===== src/rtl/ac_ctrl_seq.sv =====
// ---------------------------------------------------------------------------
// ac_ctrl_seq -- fetch/decode/execute sequencer for the accumulator datapath.
//
// Runs one instruction at a time from a start pulse until ENDOP (HALT), or
// until a memory access is not acknowledged within TIMEOUT wait cycles
// (ERROR). Both terminal states are left only through rst_i.
//
// Ports
//   clk_i          system clock, rising edge
//   rst_i          asynchronous, active-high reset
//   start_i        one-cycle pulse, begins execution from IDLE
//   opcode_i       current IR contents (latched internally in F3)
//   z_flag_i       ALU zero flag, sampled only in DEC
//   mem_ready_i    memory access complete, sampled in every wait cycle
//   mem_read_o     memory read request
//   mem_write_o    memory write request
//   read_en_o      bus source: 0 none, 1 mem, 2 PC, 3 IR, 4 R, 13 AC
//   ar_load_o      AR loads from bus
//   ir_load_o      IR loads from bus
//   pc_inc_o       PC increments
//   pc_load_o      PC loads from bus
//   r_load_o       R loads from bus
//   ac_write_en_o  AC loads from bus
//   ac_inc_en_o    AC increments
//   ac_clr_en_o    AC clears
//   alu_to_ac_o    AC loads from ALU output
//   alu_op_o       ALU op: 0 pass, 1 add, 2 sub
//   busy_o         high in every state except IDLE, HALT, ERROR
//   done_o         one-cycle pulse on entry to HALT
//   err_o          held high while in ERROR
//
// All outputs come from a register bank loaded with the decode of the next
// state. The three strobes that must coincide with the mem_ready sample
// (ir_load, the LDAC ac_write_en and the jump pc_load) are a registered
// "armed" flag gated with mem_ready_i, so they fire in the very cycle the
// access completes and are forced low by reset together with everything else.
// ---------------------------------------------------------------------------
module ac_ctrl_seq #(
    parameter int OPW     = 8,
    parameter int TIMEOUT = 16
) (
    input  logic           clk_i,
    input  logic           rst_i,
    input  logic           start_i,
    input  logic [OPW-1:0] opcode_i,
    input  logic           z_flag_i,
    input  logic           mem_ready_i,
    output logic           mem_read_o,
    output logic           mem_write_o,
    output logic [3:0]     read_en_o,
    output logic           ar_load_o,
    output logic           ir_load_o,
    output logic           pc_inc_o,
    output logic           pc_load_o,
    output logic           r_load_o,
    output logic           ac_write_en_o,
    output logic           ac_inc_en_o,
    output logic           ac_clr_en_o,
    output logic           alu_to_ac_o,
    output logic [1:0]     alu_op_o,
    output logic           busy_o,
    output logic           done_o,
    output logic           err_o
);

    localparam int            CW      = $clog2(TIMEOUT + 1);
    localparam logic [CW-1:0] CNT_MAX = CW'(TIMEOUT);

    localparam logic [3:0] RE_NONE = 4'd0;
    localparam logic [3:0] RE_MEM  = 4'd1;
    localparam logic [3:0] RE_PC   = 4'd2;
    localparam logic [3:0] RE_R    = 4'd4;
    localparam logic [3:0] RE_AC   = 4'd13;

    localparam logic [OPW-1:0] OP_NOP   = OPW'(8'h00);
    localparam logic [OPW-1:0] OP_LDAC  = OPW'(8'h01);
    localparam logic [OPW-1:0] OP_STAC  = OPW'(8'h02);
    localparam logic [OPW-1:0] OP_CLAC  = OPW'(8'h03);
    localparam logic [OPW-1:0] OP_INAC  = OPW'(8'h04);
    localparam logic [OPW-1:0] OP_ADD   = OPW'(8'h05);
    localparam logic [OPW-1:0] OP_SUB   = OPW'(8'h06);
    localparam logic [OPW-1:0] OP_MVACR = OPW'(8'h07);
    localparam logic [OPW-1:0] OP_MVRAC = OPW'(8'h08);
    localparam logic [OPW-1:0] OP_JUMP  = OPW'(8'h09);
    localparam logic [OPW-1:0] OP_JMPZ  = OPW'(8'h0A);
    localparam logic [OPW-1:0] OP_ENDOP = OPW'(8'hFF);

    typedef enum logic [3:0] {
        S_IDLE  = 4'd0,
        S_F1    = 4'd1,
        S_F2    = 4'd2,
        S_F3    = 4'd3,
        S_DEC   = 4'd4,
        S_X1    = 4'd5,
        S_X2    = 4'd6,
        S_X3    = 4'd7,
        S_HALT  = 4'd8,
        S_ERROR = 4'd9
    } state_t;

    typedef struct packed {
        logic       mem_read;
        logic       mem_write;
        logic [3:0] read_en;
        logic       ar_load;
        logic       ir_arm;     // ir_load once mem_ready arrives
        logic       pc_inc;
        logic       jp_arm;     // pc_load once mem_ready arrives
        logic       r_load;
        logic       ac_write;
        logic       ld_arm;     // ac_write_en once mem_ready arrives
        logic       ac_inc;
        logic       ac_clr;
        logic       alu_to_ac;
        logic [1:0] alu_op;
        logic       busy;
        logic       done;
        logic       err;
    } ctl_t;

    state_t         state_q, state_d;
    logic [OPW-1:0] op_q, op_d;
    logic [CW-1:0]  cnt_q, cnt_d, cnt_inc_s;
    ctl_t           ctl_q, ctl_d;

    // Saturating increment of the wait counter.
    assign cnt_inc_s = (cnt_q == CNT_MAX) ? cnt_q : (cnt_q + CW'(1));

    // The opcode is captured on the F3 -> DEC edge; the output decode for DEC
    // needs it at that same edge, hence the bypass.
    assign op_d = (state_q == S_F3) ? opcode_i : op_q;

    // Next-state and wait-counter logic.
    always_comb begin
        state_d = state_q;
        cnt_d   = cnt_q;
        case (state_q)
            S_IDLE: begin
                if (start_i) begin
                    state_d = S_F1;
                end else begin
                    state_d = S_IDLE;
                end
            end
            S_F1: begin
                state_d = S_F2;
                cnt_d   = {CW{1'b0}};
            end
            S_F2, S_X2: begin
                // Completion wins over a timeout landing in the same cycle.
                if (mem_ready_i) begin
                    state_d = (state_q == S_F2) ? S_F3 : S_F1;
                end else begin
                    cnt_d   = cnt_inc_s;
                    state_d = (cnt_inc_s == CNT_MAX) ? S_ERROR : state_q;
                end
            end
            S_F3: begin
                state_d = S_DEC;
            end
            S_DEC: begin
                case (op_q)
                    OP_LDAC, OP_STAC, OP_JUMP: state_d = S_X1;
                    OP_JMPZ:  state_d = z_flag_i ? S_X1 : S_X3;
                    OP_ENDOP: state_d = S_HALT;
                    default:  state_d = S_F1;
                endcase
            end
            S_X1: begin
                state_d = S_X2;
                cnt_d   = {CW{1'b0}};
            end
            S_X3:    state_d = S_F1;
            S_HALT:  state_d = S_HALT;
            S_ERROR: state_d = S_ERROR;
            default: state_d = S_IDLE;
        endcase
    end

    // Output decode of the state being entered, loaded into ctl_q.
    always_comb begin
        ctl_d = '0;
        case (state_d)
            S_F1, S_X1: begin
                ctl_d.read_en = RE_PC;
                ctl_d.ar_load = 1'b1;
            end
            S_F2: begin
                ctl_d.mem_read = 1'b1;
                ctl_d.read_en  = RE_MEM;
                ctl_d.ir_arm   = 1'b1;
            end
            S_F3, S_X3: begin
                ctl_d.pc_inc = 1'b1;
            end
            S_DEC: begin
                case (op_d)
                    OP_CLAC: ctl_d.ac_clr = 1'b1;
                    OP_INAC: ctl_d.ac_inc = 1'b1;
                    OP_ADD: begin
                        ctl_d.alu_op    = 2'd1;
                        ctl_d.alu_to_ac = 1'b1;
                    end
                    OP_SUB: begin
                        ctl_d.alu_op    = 2'd2;
                        ctl_d.alu_to_ac = 1'b1;
                    end
                    OP_MVACR: begin
                        ctl_d.read_en = RE_AC;
                        ctl_d.r_load  = 1'b1;
                    end
                    OP_MVRAC: begin
                        ctl_d.read_en  = RE_R;
                        ctl_d.ac_write = 1'b1;
                    end
                    OP_NOP:  ctl_d.read_en = RE_NONE;
                    default: ctl_d.read_en = RE_NONE;
                endcase
            end
            S_X2: begin
                case (op_d)
                    OP_LDAC: begin
                        ctl_d.mem_read = 1'b1;
                        ctl_d.read_en  = RE_MEM;
                        ctl_d.ld_arm   = 1'b1;
                    end
                    OP_STAC: begin
                        ctl_d.mem_write = 1'b1;
                        ctl_d.read_en   = RE_AC;
                    end
                    OP_JUMP, OP_JMPZ: begin
                        ctl_d.mem_read = 1'b1;
                        ctl_d.read_en  = RE_MEM;
                        ctl_d.jp_arm   = 1'b1;
                    end
                    default: ctl_d.read_en = RE_NONE;
                endcase
            end
            S_HALT:  ctl_d.done = (state_q != S_HALT);
            S_ERROR: ctl_d.err  = 1'b1;
            default: ctl_d.read_en = RE_NONE;
        endcase
        ctl_d.busy = (state_d != S_IDLE) && (state_d != S_HALT) && (state_d != S_ERROR);
    end

    // State, latched opcode, wait counter and output registers.
    always_ff @(posedge clk_i or posedge rst_i) begin
        if (rst_i) begin
            state_q <= S_IDLE;
            op_q    <= {OPW{1'b0}};
            cnt_q   <= {CW{1'b0}};
            ctl_q   <= '0;
        end else begin
            state_q <= state_d;
            op_q    <= op_d;
            cnt_q   <= cnt_d;
            ctl_q   <= ctl_d;
        end
    end

    assign mem_read_o    = ctl_q.mem_read;
    assign mem_write_o   = ctl_q.mem_write;
    assign read_en_o     = ctl_q.read_en;
    assign ar_load_o     = ctl_q.ar_load;
    assign ir_load_o     = ctl_q.ir_arm & mem_ready_i;
    assign pc_inc_o      = ctl_q.pc_inc;
    assign pc_load_o     = ctl_q.jp_arm & mem_ready_i;
    assign r_load_o      = ctl_q.r_load;
    assign ac_write_en_o = ctl_q.ac_write | (ctl_q.ld_arm & mem_ready_i);
    assign ac_inc_en_o   = ctl_q.ac_inc;
    assign ac_clr_en_o   = ctl_q.ac_clr;
    assign alu_to_ac_o   = ctl_q.alu_to_ac;
    assign alu_op_o      = ctl_q.alu_op;
    assign busy_o        = ctl_q.busy;
    assign done_o        = ctl_q.done;
    assign err_o         = ctl_q.err;

endmodule

===== config.mk =====
export PLATFORM = asap7
export DESIGN_NAME = ac_ctrl_seq
export DESIGN_NICKNAME = d
export VERILOG_FILES = /design/src/rtl/ac_ctrl_seq.sv
export SDC_FILE = /design/constraint.sdc
export NUM_CORES = 1
export LEC_CHECK = 0
export ABC_AREA = 0
export BUFFER_PORTS_ARGS = -buffer_cell BUFx4_ASAP7_75t_R
export CORE_MARGIN = 2.5
export CORE_UTILIZATION = 48
export CORNER = BC
export DETAILED_ROUTE_END_ITERATION = 16
export MAX_ROUTING_LAYER = M5
export PLACE_DENSITY = 0.73
export SLEW_MARGIN = 30
export SYNTH_ARGS = -nofsm -noshare
export SYNTH_HDL_FRONTEND = slang
export SYNTH_SLANG_ARGS = --single-unit

===== constraint.sdc =====
# times in ps, capacitances in fF
create_clock -name clk_i -period 205 [get_ports clk_i]
set_input_delay 41 -clock clk_i [delete_from_list [all_inputs] [get_ports clk_i]]
set_output_delay 41 -clock clk_i [all_outputs]
set_load 2 [all_outputs]

# Word-level counts from Yosys, hierarchy flattened
# Cells that the tools add are included.
[totals] output_inout_bits=20 elab_cells=111 regBits=38 input_bits=13
[op_classes] n_addsub=1 eq_ne=39 mux=34 bitwise=4 reduce_logical=13
[ops] op="== test 8 x 4 -> 1 bit (second input constant)" count=5
[ops] op="one-hot mux 4 bit (9 select lines)" count=1
[ops] op="== test 4 x 3 -> 1 bit (second input constant)" count=8
[ops] op="== test 8 x 3 -> 1 bit (second input constant)" count=4
[ops] op="== test 8 x 2 -> 1 bit (second input constant)" count=3
[ops] op="2-to-1 mux 1 bit" count=17
[ops] op="== test 4 x 2 -> 1 bit (second input constant)" count=4
[ops] op="== test 4 bit (second input constant)" count=4
[ops] op="== test 8 x 1 -> 1 bit (second input constant)" count=2
[ops] op="one-hot mux 4 bit (2 select lines)" count=2
[ops] op="one-hot mux 4 bit (4 select lines)" count=1
[ops] op="2-to-1 mux 5 bit" count=3
[ops] op="!= test 4 bit (second input constant)" count=3
[ops] op="one-hot mux 4 bit (3 select lines)" count=1
[ops] op="== test 5 bit (second input constant)" count=2
[ops] op="one-hot mux 5 bit (2 select lines)" count=1
[ops] op="OR reduction 2 bit" count=5
[ops] op="== test 4 x 1 -> 1 bit (second input constant)" count=2
[ops] op="== test 8 bit (second input constant)" count=1
[ops] op="2-to-1 mux 4 bit" count=2
[ops] op="2-to-1 mux 8 bit" count=1
[ops] op="2-to-1 mux 2 bit" count=3
[ops] op="one-hot mux 3 bit (2 select lines)" count=1
[ops] op="OR reduction 3 bit" count=2
[ops] op="other kinds (10)" count=13

# Depth between registers and ports, before layout
# Gate-level depths: netlist of the first run.
[logic_depth] ltp_word=9 depth_mapped=9

# Worst setup path after synthesis of the first run
# Ideal clock, no wire load.
[synth_timing] kind="register -> register" from="reg op_q[5]" to="reg ctl_q, in the netlist read_en_o[3]" t_required_ps=190.4 synth_period_minus_slack_ps=221.6 t_arrival_ps=207.1 path_stages_with_launch=8 setup_slack_ps=-16.6 n_path_buf=0 cell_sequence="DFFASRHQNx1 -> AND5x1 -> AND5x1 -> OA211x2 -> AOI221x1 -> INVx3 -> AND5x2 -> OR2x6"
[synth_lines] item="start, declared" line="122" source="logic [OPW-1:0] op_q, op_d;"
[synth_lines] item="start signal, assigned" line="250" source="op_q <= {OPW{1'b0}};"
[synth_lines] item="start signal, assigned" line="255" source="op_q <= op_d;"
[synth_lines] item="end signal, assigned" line="257" source="ctl_q <= ctl_d;"
[synth_lines] item="end, declared" line="124" source="ctl_t ctl_q, ctl_d;"

==> results.yml, run 1 <==
status:
  status: "complete, but fails checks"
  violations: "negative setup slack"
critical_path:
  cp.required_ps: 235
  crit_chain: "INVx3 > BUFx6f > AO21x1 > AO32x1 > AOI221x1 > AND5x2 > OR2x6"
  r2r_slack_ps: -8
  path_max_fanout: 6
  crit_family: "compound AO/OA/AOI/OAI gates"
  slowest_delay_ps: 62
  end_kind: "flop"
  crit_type: "reg2reg"
  crit_buf_inv: 2
  startpoint_type: "flop"
  cp_slowest_cell: "DFFASRHQNx1"
  arrival_ps: 243
synth:
  synth_warnings: 1
  syn_inst: 206
  syn_avg_cell_area_um2: 0.141
  ys_seq_area_share_pct: 48.2
  syn_area_um2: 29.1
  synth.distinct_cells: 37
  async_flop_share_pct: 100
  synth_flop_cell: "DFFASRHQNx1"
  ys_ff_latch: 37
global_route:
  grt_use_total_pct: 5.33
  grt_max_degree: 38
  grt_pass1_vias: 1933
  grt-ovfl-total: 0
  grt_pass1_wl_um: 879
cells_and_area:
  regArea_um2: 14.0
  antenna_cells: 0
  final_core_util_pct: 67.6
  nNetsFinal: 324
  layout-drive-gt1-share_pct: 39.4
  fillers: 318
  final_common_cell: "BUFx3"
  multi_input_area_um2: 12.1
  area_growth_pct: 35.7
  final_cell_mix: "BUFx3, DFFASRHQNx1, TIEHIx1"
power:
  p_total_mw: 1.32
  powerDensity_mw_per_mm2: 33400
  leakage_nw: 21.0
  peakVddDrop_v: 0.00928
timing:
  finalSetupViolCount: 8
  hold_violations: 0
  setup_slack_ps: -8.14
  final_max_slew_viol_count: 0
  tns_ps: -36.5
  period_needed_ps: 213
  clock_skew_ps: 3.77
  tightestPinTransition_ps: 82.0
  fmax_mhz: 4690
  rsz0062_at_grt: "yes"
  relSlewSlack_pct: 74.4
  period_share_pct: 104
floorplanning:
  initial_core_util_pct: 49.8
  die_w_um: 12.8
  row_count: 28
  core_um2: 58.4
  ios: 33
  die_y_um: 12.8
  die_area_um2: 163
cts:
  cts-buffers-inserted: 5
  root_buffer: "BUFx2"
  clock-sinks: 37
  htreeDepth: 2
  clk_pin_slew_worst_paths_ps: 27
  cts.path.max_buffers: 2
  clkLatencyLatePin_ps: 40
  cts_tree: "built"
placement:
  post-dp-hpwl_um: 449
  io_buffer_count: 32
  gp_congestion: 0.560
min_path:
  hold_path_class: "in2reg"
route:
  wl_um: 545
  drc_errors: 0
  first_pass_iters: 2
  vias: 2108
  via_per_inst: 5.73
  antenna_left: 0
  routedWlPerCell_um: 1.48
  drt_iter0_markers: 79
job:
  maxCapViolCount: 0
-- metal layers --
layer | up-vias | share of wire, % | wire length [um] | global-route usage (%)
M5 | 0 | 2.9 | 16 | 1.41
M2 | 1127 | 38 | 206 | 8.49
M7 | - | 0 | 0 | -
M3 | 100 | 50 | 272 | 8.34
M4 | 24 | 9.2 | 50 | 1.67
M6 | 0 | 0 | 0 | -
M1 | 857 | - | - | -
-- path summary, 6_finish.rpt --
kind / startpoint / to / cells after the start
setup / recovery: state_q[0] / read_en_o[3] / 7
hold / removal: opcode_i[0] / ac_clr_en_o / 2
setup reg to reg: state_q[0] / read_en_o[3] / 7
hold reg to reg: cnt_q[4] / cnt_q[4] / 2
max in group asynchronous: rst_i / op_q[4] / 3
min in group asynchronous: rst_i / mem_write_o / 3
-- cells in the mapped netlist (all sizes together) (3+ instances only) --
cell type,number,area share (%)
AND2,14,4.2
OA21,5,1.8
AO21,19,5.7
AND3,14,4.6
DFFASRHQN,37,48
OR2,5,1.8
OR3,3,0.95
INV,41,6.5
NOR2,14,4.2
OR4,4,1.4
BUF,13,4.1
AND4,7,2.5
AND5,4,2.2
OR5,5,2.0
-- where the power goes --
part	total [mW]	internal, mW	switching, mW
clock network	0.197	0.102	0.0946
logic	0.773	0.415	0.358
registers	0.348	0.301	0.0474
-- registers in the layout (all words and copies together), names as in the netlist --
signal,flops
ac_clr_en_o,1
ac_inc_en_o,1
alu_op_o,2
alu_to_ac_o,1
busy_o,1
cnt_q,5
ctl_q,4
done_o,1
err_o,1
mem_read_o,1
mem_write_o,1
op_q,8
pc_inc_o,1
r_load_o,1
read_en_o,4
state_q,4
-- through the flow --
| step | std cells | worst slack, ps | hold slack [ps] | cell area, um^2 |
|---|---|---|---|---|
| 2_1_floorplan | 242 | -16.1 | 39.9 | 30.7 |
| 3_3_place_gp | 356 | -11.2 | 52.7 | 38.0 |
| 3_5_place_dp | 356 | -11.9 | 52.9 | 38.0 |
| 4_1_cts | 367 | -9.10 | 13.7 | 39.2 |
| 5_1_grt | 368 | -12.6 | 12.1 | 39.5 |
| 6_report | 368 | -8.14 | 14.2 | 39.5 |
-- logic make-up after synthesis --
kind of cell              Yosys count  share of synthesized area, %
xor gates and xnor gates            3                          1.65
buffers and inverters              54                          10.6
other                               1                         0.150
AOI/OAI and AO/OA                  37                          13.8
DFF                                37                          48.2
and+or+nand+nor                    74                          25.6
-- layout make-up --
cell class	count	area share, %
clock buffers	7	2.11
clock inverters	1	0.222
inverters	41	4.84
multi-input cells	114	30.7
flip-flops and latches	37	35.5
well taps	56	4.14
tie cells	37	4.10
repair buffers	75	18.4
-- timing repair --
action	4_1_cts	5_1_grt
gates cloned	0	0
pin swaps	9	11
setup buffers	3	2
hold buffers	0	0
endpoints found under the setup margin	10	12
gates resized for setup	4	2
(Power assumes the default switching activity.)
==> run 2: changes to the inputs <==
--- a/config.mk
+++ b/config.mk
@@ -10,10 +10,13 @@
 export CORE_MARGIN = 2.5
 export CORE_UTILIZATION = 48
 export CORNER = BC
+export CTS_CLUSTER_DIAMETER = 20
 export DETAILED_ROUTE_END_ITERATION = 16
 export MAX_ROUTING_LAYER = M5
 export PLACE_DENSITY = 0.73
+export SKIP_CTS_REPAIR_TIMING = 1
 export SLEW_MARGIN = 30
 export SYNTH_ARGS = -nofsm -noshare
 export SYNTH_HDL_FRONTEND = slang
 export SYNTH_SLANG_ARGS = --single-unit
+export TNS_END_PERCENT = 50
==> run 2 against run 1 <==
Against the previous run:
- the run still ends with negative setup slack unresolved
- sequential power barely moved
- fmax fell by 3.4%
- via count rose by 1.9%
- final cell count fell by 0.54%
- setup slack got worse by 7.6 ps
- first-iteration DRC count fell by 38%
- combinational power fell by 3.2%
- global-route usage rose by 0.16 points
- critical path depth did not move
==> results.yml, run 2 (synthesis gave the netlist of run 1 again) <==
status:
  status: "complete, but fails checks"
  violations: "negative setup slack"
floorplanning:
  die_area_um2: 163
  core_um2: 58.4
  row_count: 28
  initial_core_util_pct: 49.8
  die_y_um: 12.8
  ios: 33
  die_w_um: 12.8
cells_and_area:
  top_regs: "op_q: 8 flops, cnt_q: 5 flops"
  layout-drive-gt1-share_pct: 38.4
  final_cell_mix: "BUFx3, DFFASRHQNx1, TIEHIx1"
  largest_reg_flops: 8
  final_common_cell: "BUFx3"
  nNetsFinal: 322
  multi_input_area_um2: 11.9
  max_flop_register: "op_q"
  area_growth_pct: 34.2
  fillers: 361
  final_core_util_pct: 66.9
  final_area_um2: 39.0
  antenna_cells: 0
  regArea_um2: 14.0
route:
  route.layer.m2.wl_um: 205
  drt_iter0_markers: 49
  via_per_inst: 5.87
  vias: 2149
  routed.top_layer: "M5"
  drc_errors: 0
  antenna_left: 0
  first_pass_iters: 2
  wl_um: 549
  wl_m4_um: 48
  route.m3.wl_um: 272
  routedWlPerCell_um: 1.50
cts:
  clock-sinks: 37
  cts_tree: "built"
  clkLatencyLatePin_ps: 40
  cts.path.max_buffers: 2
  htreeDepth: 2
  clk_pin_slew_worst_paths_ps: 26
  cts-buffers-inserted: 5
  root_buffer: "BUFx2"
critical_path:
  crit_type: "reg2reg"
  crit_buf_inv: 1
  arrival_ps: 247
  slowest_delay_ps: 46
  crit_family: "simple AND/OR/NAND/NOR gates"
  cp_slowest_cell: "DFFASRHQNx1"
  cp.required_ps: 231
  startpoint_type: "flop"
  path_max_fanout: 3
  crit_chain: "AND5x1 > AND5x1 > OA211x2 > AOI221x1 > INVx3 > AND5x2 > OR2x6"
  end_kind: "flop"
  cp_common_cell: "AND5x1"
global_route:
  grt_use_total_pct: 5.50
  grt-ovfl-total: 0
  grt_pass1_wl_um: 904
  grt_pass1_vias: 1989
  grt_max_degree: 38
power:
  powerDensity_mw_per_mm2: 33100
  leakage_nw: 20.6
  peakVddDrop_v: 0.00674
timing:
  final_max_slew_viol_count: 0
  rsz0062_at_grt: "yes"
  period_needed_ps: 221
  fmax_mhz: 4530
  tightestPinTransition_ps: 86.6
  period_share_pct: 108
  clock_skew_ps: 3.89
  hold_violations: 0
  relSlewSlack_pct: 73.0
  setup_slack_ps: -15.7
  finalSetupViolCount: 9
placement:
  io_buffer_count: 32
  gp_congestion: 0.565
  post-dp-hpwl_um: 449
  dpl_cell_area_um2: 37.9
min_path:
  hold_path_class: "in2reg"
job:
  maxCapViolCount: 0
[run 2: cell types whose count changed in the layout (fill, tap and decap cells not counted)]
cell	previous run	this run
NOR2x2	1	0
NOR2x1	13	14
AND3x1	12	13
BUFx3	39	38
BUFx2	5	6
BUFx6f	4	3
INVx4	1	0
AND3x4	2	1
[run 2: layer usage]
layer	global-route usage (%)	vias to the layer above
M1	-	853
M2	8.74	1184
M4	1.55	26
M3	8.47	86
M5	1.80	0
M7	-	-
M6	-	0
[run 2: layout make-up]
class / instances / share of cell area [%]
tie cells: 37 / 4.14
flip-flops and latches: 37 / 35.9
inverters: 41 / 4.89
well taps: 56 / 4.18
repair buffers: 73 / 18.0
clock buffers: 8 / 2.32
multi-input cells: 114 / 30.5
[run 2: final timing paths]
path,startpoint,slack (ps),cells past startpoint,to
max,op_q[5],-16,7,read_en_o[3]
min,opcode_i[0],14,2,ac_clr_en_o
max reg2reg,op_q[5],-16,7,read_en_o[3]
min reg2reg,cnt_q[4],54,2,cnt_q[4]
max in group asynchronous,rst_i,151,3,cnt_q[0]
min in group asynchronous,rst_i,31,3,read_en_o[3]
[run 2: per-stage QoR]
stage / setup slack (ps) / power, mW / std cells / TNS [ps] / hold slack, ps
after floorplan: -16.1 / 0.870 / 242 / -62.3 / 39.9
final: -15.7 / 1.29 / 366 / -73.7 / 14.3
after CTS: -14.0 / 1.28 / 364 / -70.0 / 13.5
after detailed placement: -12.3 / 1.09 / 356 / -46.0 / 53.3
after global routing: -20.0 / 1.34 / 366 / -131 / 12.0
after global placement: -11.1 / 1.09 / 356 / -38.6 / 52.8
[run 2: power by group]
group	switching, mW	total (mW)	internal (mW)	leakage [nW]
combinational	0.346	0.748	0.402	16.0
sequential	0.0484	0.349	0.301	3.94
clock	0.0896	0.194	0.105	0.718
==> run 3: changes to the inputs <==
--- a/config.mk
+++ b/config.mk
@@ -7,13 +7,17 @@
 export LEC_CHECK = 0
 export ABC_AREA = 0
 export BUFFER_PORTS_ARGS = -buffer_cell BUFx4_ASAP7_75t_R
+export CELL_PAD_IN_SITES_DETAIL_PLACEMENT = 1
+export CELL_PAD_IN_SITES_GLOBAL_PLACEMENT = 2
 export CORE_MARGIN = 2.5
-export CORE_UTILIZATION = 48
+export CORE_UTILIZATION = 34
 export CORNER = BC
 export CTS_CLUSTER_DIAMETER = 20
 export DETAILED_ROUTE_END_ITERATION = 16
+export GPL_ROUTABILITY_DRIVEN = 0
 export MAX_ROUTING_LAYER = M5
-export PLACE_DENSITY = 0.73
+export PLACE_DENSITY_LB_ADDON = 0.1
+export REMOVE_ABC_BUFFERS = 1
 export SKIP_CTS_REPAIR_TIMING = 1
 export SLEW_MARGIN = 30
 export SYNTH_ARGS = -nofsm -noshare
==> run 3 against run 2 <==
Against the previous run:
- the run still ends with negative setup slack unresolved
- total power is essentially flat
- combinational power grew 2.8%
- worst hold slack worse by 1.7 ps
==> results.yml, run 3 (synthesis gave the netlist of run 1 again) <==
floorplanning:
  die_w_um: 14.2
  row_count: 33
  core_um2: 81.8
  die_area_um2: 203
  initial_core_util_pct: 35.6
  die_y_um: 14.2
  ios: 33
cells_and_area:
  finalNonFillerCells: 379
  top_regs: "op_q: 8 flops, cnt_q: 5 flops"
  layout-drive-gt1-share_pct: 39.0
  area_growth_pct: 35.5
  antenna_cells: 0
  final_area_um2: 39.4
  max_flop_register: "op_q"
  final_cell_mix: "BUFx3, DFFASRHQNx1, TIEHIx1"
  largest_reg_flops: 8
  final_common_cell: "BUFx3"
  nNetsFinal: 325
timing:
  hold_violations: 0
  clock_skew_ps: 4.88
  finalSetupViolCount: 10
  period_needed_ps: 222
  rsz0062_at_grt: "yes"
  setup_slack_ps: -17.5
  tightestPinTransition_ps: 83.0
  final_max_slew_viol_count: 0
  holdWs_ps: 12.6
  fmax_mhz: 4500
  period_share_pct: 109
  relSlewSlack_pct: 74.0
critical_path:
  r2r_slack_ps: -17
  crit_family: "simple AND/OR/NAND/NOR gates"
  slowest_delay_ps: 46
  rr_worst_depth: 7
  cp_slowest_cell: "DFFASRHQNx1"
  crit_buf_inv: 1
  startpoint_type: "flop"
  r2r_start: "op_q[2]"
  crit_chain: "AND5x1 > AND5x1 > OA211x2 > AOI221x1 > INVx3 > AND5x2 > OR2x6"
  r2r_end: "read_en_o[3]"
  arrival_ps: 250
  cp_common_cell: "AND5x1"
  end_kind: "flop"
  path_max_fanout: 5
  startpoint: "op_q[2]"
  crit_type: "reg2reg"
  cp.required_ps: 232
global_route:
  grt_pass1_vias: 2148
  grt_pass1_wl_um: 1040
  grt-ovfl-total: 0
  grt_max_degree: 38
  grt_use_total_pct: 5.30
min_path:
  holdPathStages: 2
  hold_start: "opcode_i[0]"
  hold_path_class: "in2reg"
  whs_endpoint: "ac_clr_en_o"
power:
  peakVddDrop_v: 0.00614
  p_total_mw: 1.29
  leakage_nw: 20.7
  powerDensity_mw_per_mm2: 32800
route:
  vias: 2106
  via_per_inst: 5.56
  first_pass_iters: 2
  routedWlPerCell_um: 1.70
  route.layer.m2.wl_um: 249
  antenna_left: 0
  drc_errors: 0
  wl_m4_um: 48
  wl_um: 646
  drt_iter0_markers: 44
  route.m3.wl_um: 330
  routed.top_layer: "M5"
cts:
  cts-buffers-inserted: 5
  htreeDepth: 2
  cts.path.max_buffers: 2
  cts_tree: "built"
  root_buffer: "BUFx2"
  clkLatencyLatePin_ps: 41
  clk_pin_slew_worst_paths_ps: 30
  clock-sinks: 37
placement:
  io_buffer_count: 32
  pre_cts_ws_ps: -15.5
  post-dp-hpwl_um: 533
  dp.cells: 368
  dpl_cell_area_um2: 38.3
status:
  status: "complete, but fails checks"
  violations: "negative setup slack"
job:
  maxCapViolCount: 0
==> run 3: cell types whose count changed in the layout (fill, tap and decap cells not counted), sizes merged <==
cell  previous run  this run
INV             41        43
BUF             81        82
==> run 3: worst register-to-register path: stages, from the launching register on <==
cell         delay [ps]
DFFASRHQNx1          46
AND5x1               34
AND5x1               28
OA211x2              21
AOI221x1             19
INVx3                15
AND5x2               31
OR2x6                17
==> run 3: layer usage <==
layer | global-route usage (%) | vias to the layer above
M7 | - | -
M3 | 8.71 | 63
M5 | 0.968 | 0
M1 | - | 859
M4 | 2.08 | 23
M2 | 7.94 | 1161
M6 | - | 0
==> run 3: final cells by class <==
type	instances	area (um^2)
multi-input combinational	114	12.0
sequential	37	14.0
timing repair buffer	76	7.17
tie	37	1.62
fill	557	42.4
tap	66	1.92
inverter	41	1.90
clock buffer	6	0.598
clock inverter	2	0.190
==> run 3: metrics by stage <==
| stage | TNS (ps) | utilization, % |
|---|---|---|
| 6_report | -81.1 | 48.2 |
| 5_1_grt | -154 | 48.2 |
| 4_1_cts | -97.3 | 47.8 |
| 3_5_place_dp | -63.9 | 46.8 |
| 3_3_place_gp | -52.6 | 46.8 |
| 2_1_floorplan | -537 | - |
==> run 3: worst max path at each step <==
| stage | cells past startpoint | to |
|---|---|---|
| floorplan | 6 | read_en_o[3] |
| global placement | 7 | read_en_o[3] |
| detailed placement | 7 | read_en_o[3] |
| CTS | 7 | read_en_o[3] |
| global route | 7 | read_en_o[3] |
| finish | 7 | read_en_o[3] |
==> run 3: power breakdown <==
group / internal [mW] / total [mW] / switching (mW)
clock network: 0.0737 / 0.177 / 0.103
logic: 0.407 / 0.769 / 0.362
registers: 0.301 / 0.347 / 0.0464
total: 0.781 / 1.29 / 0.511
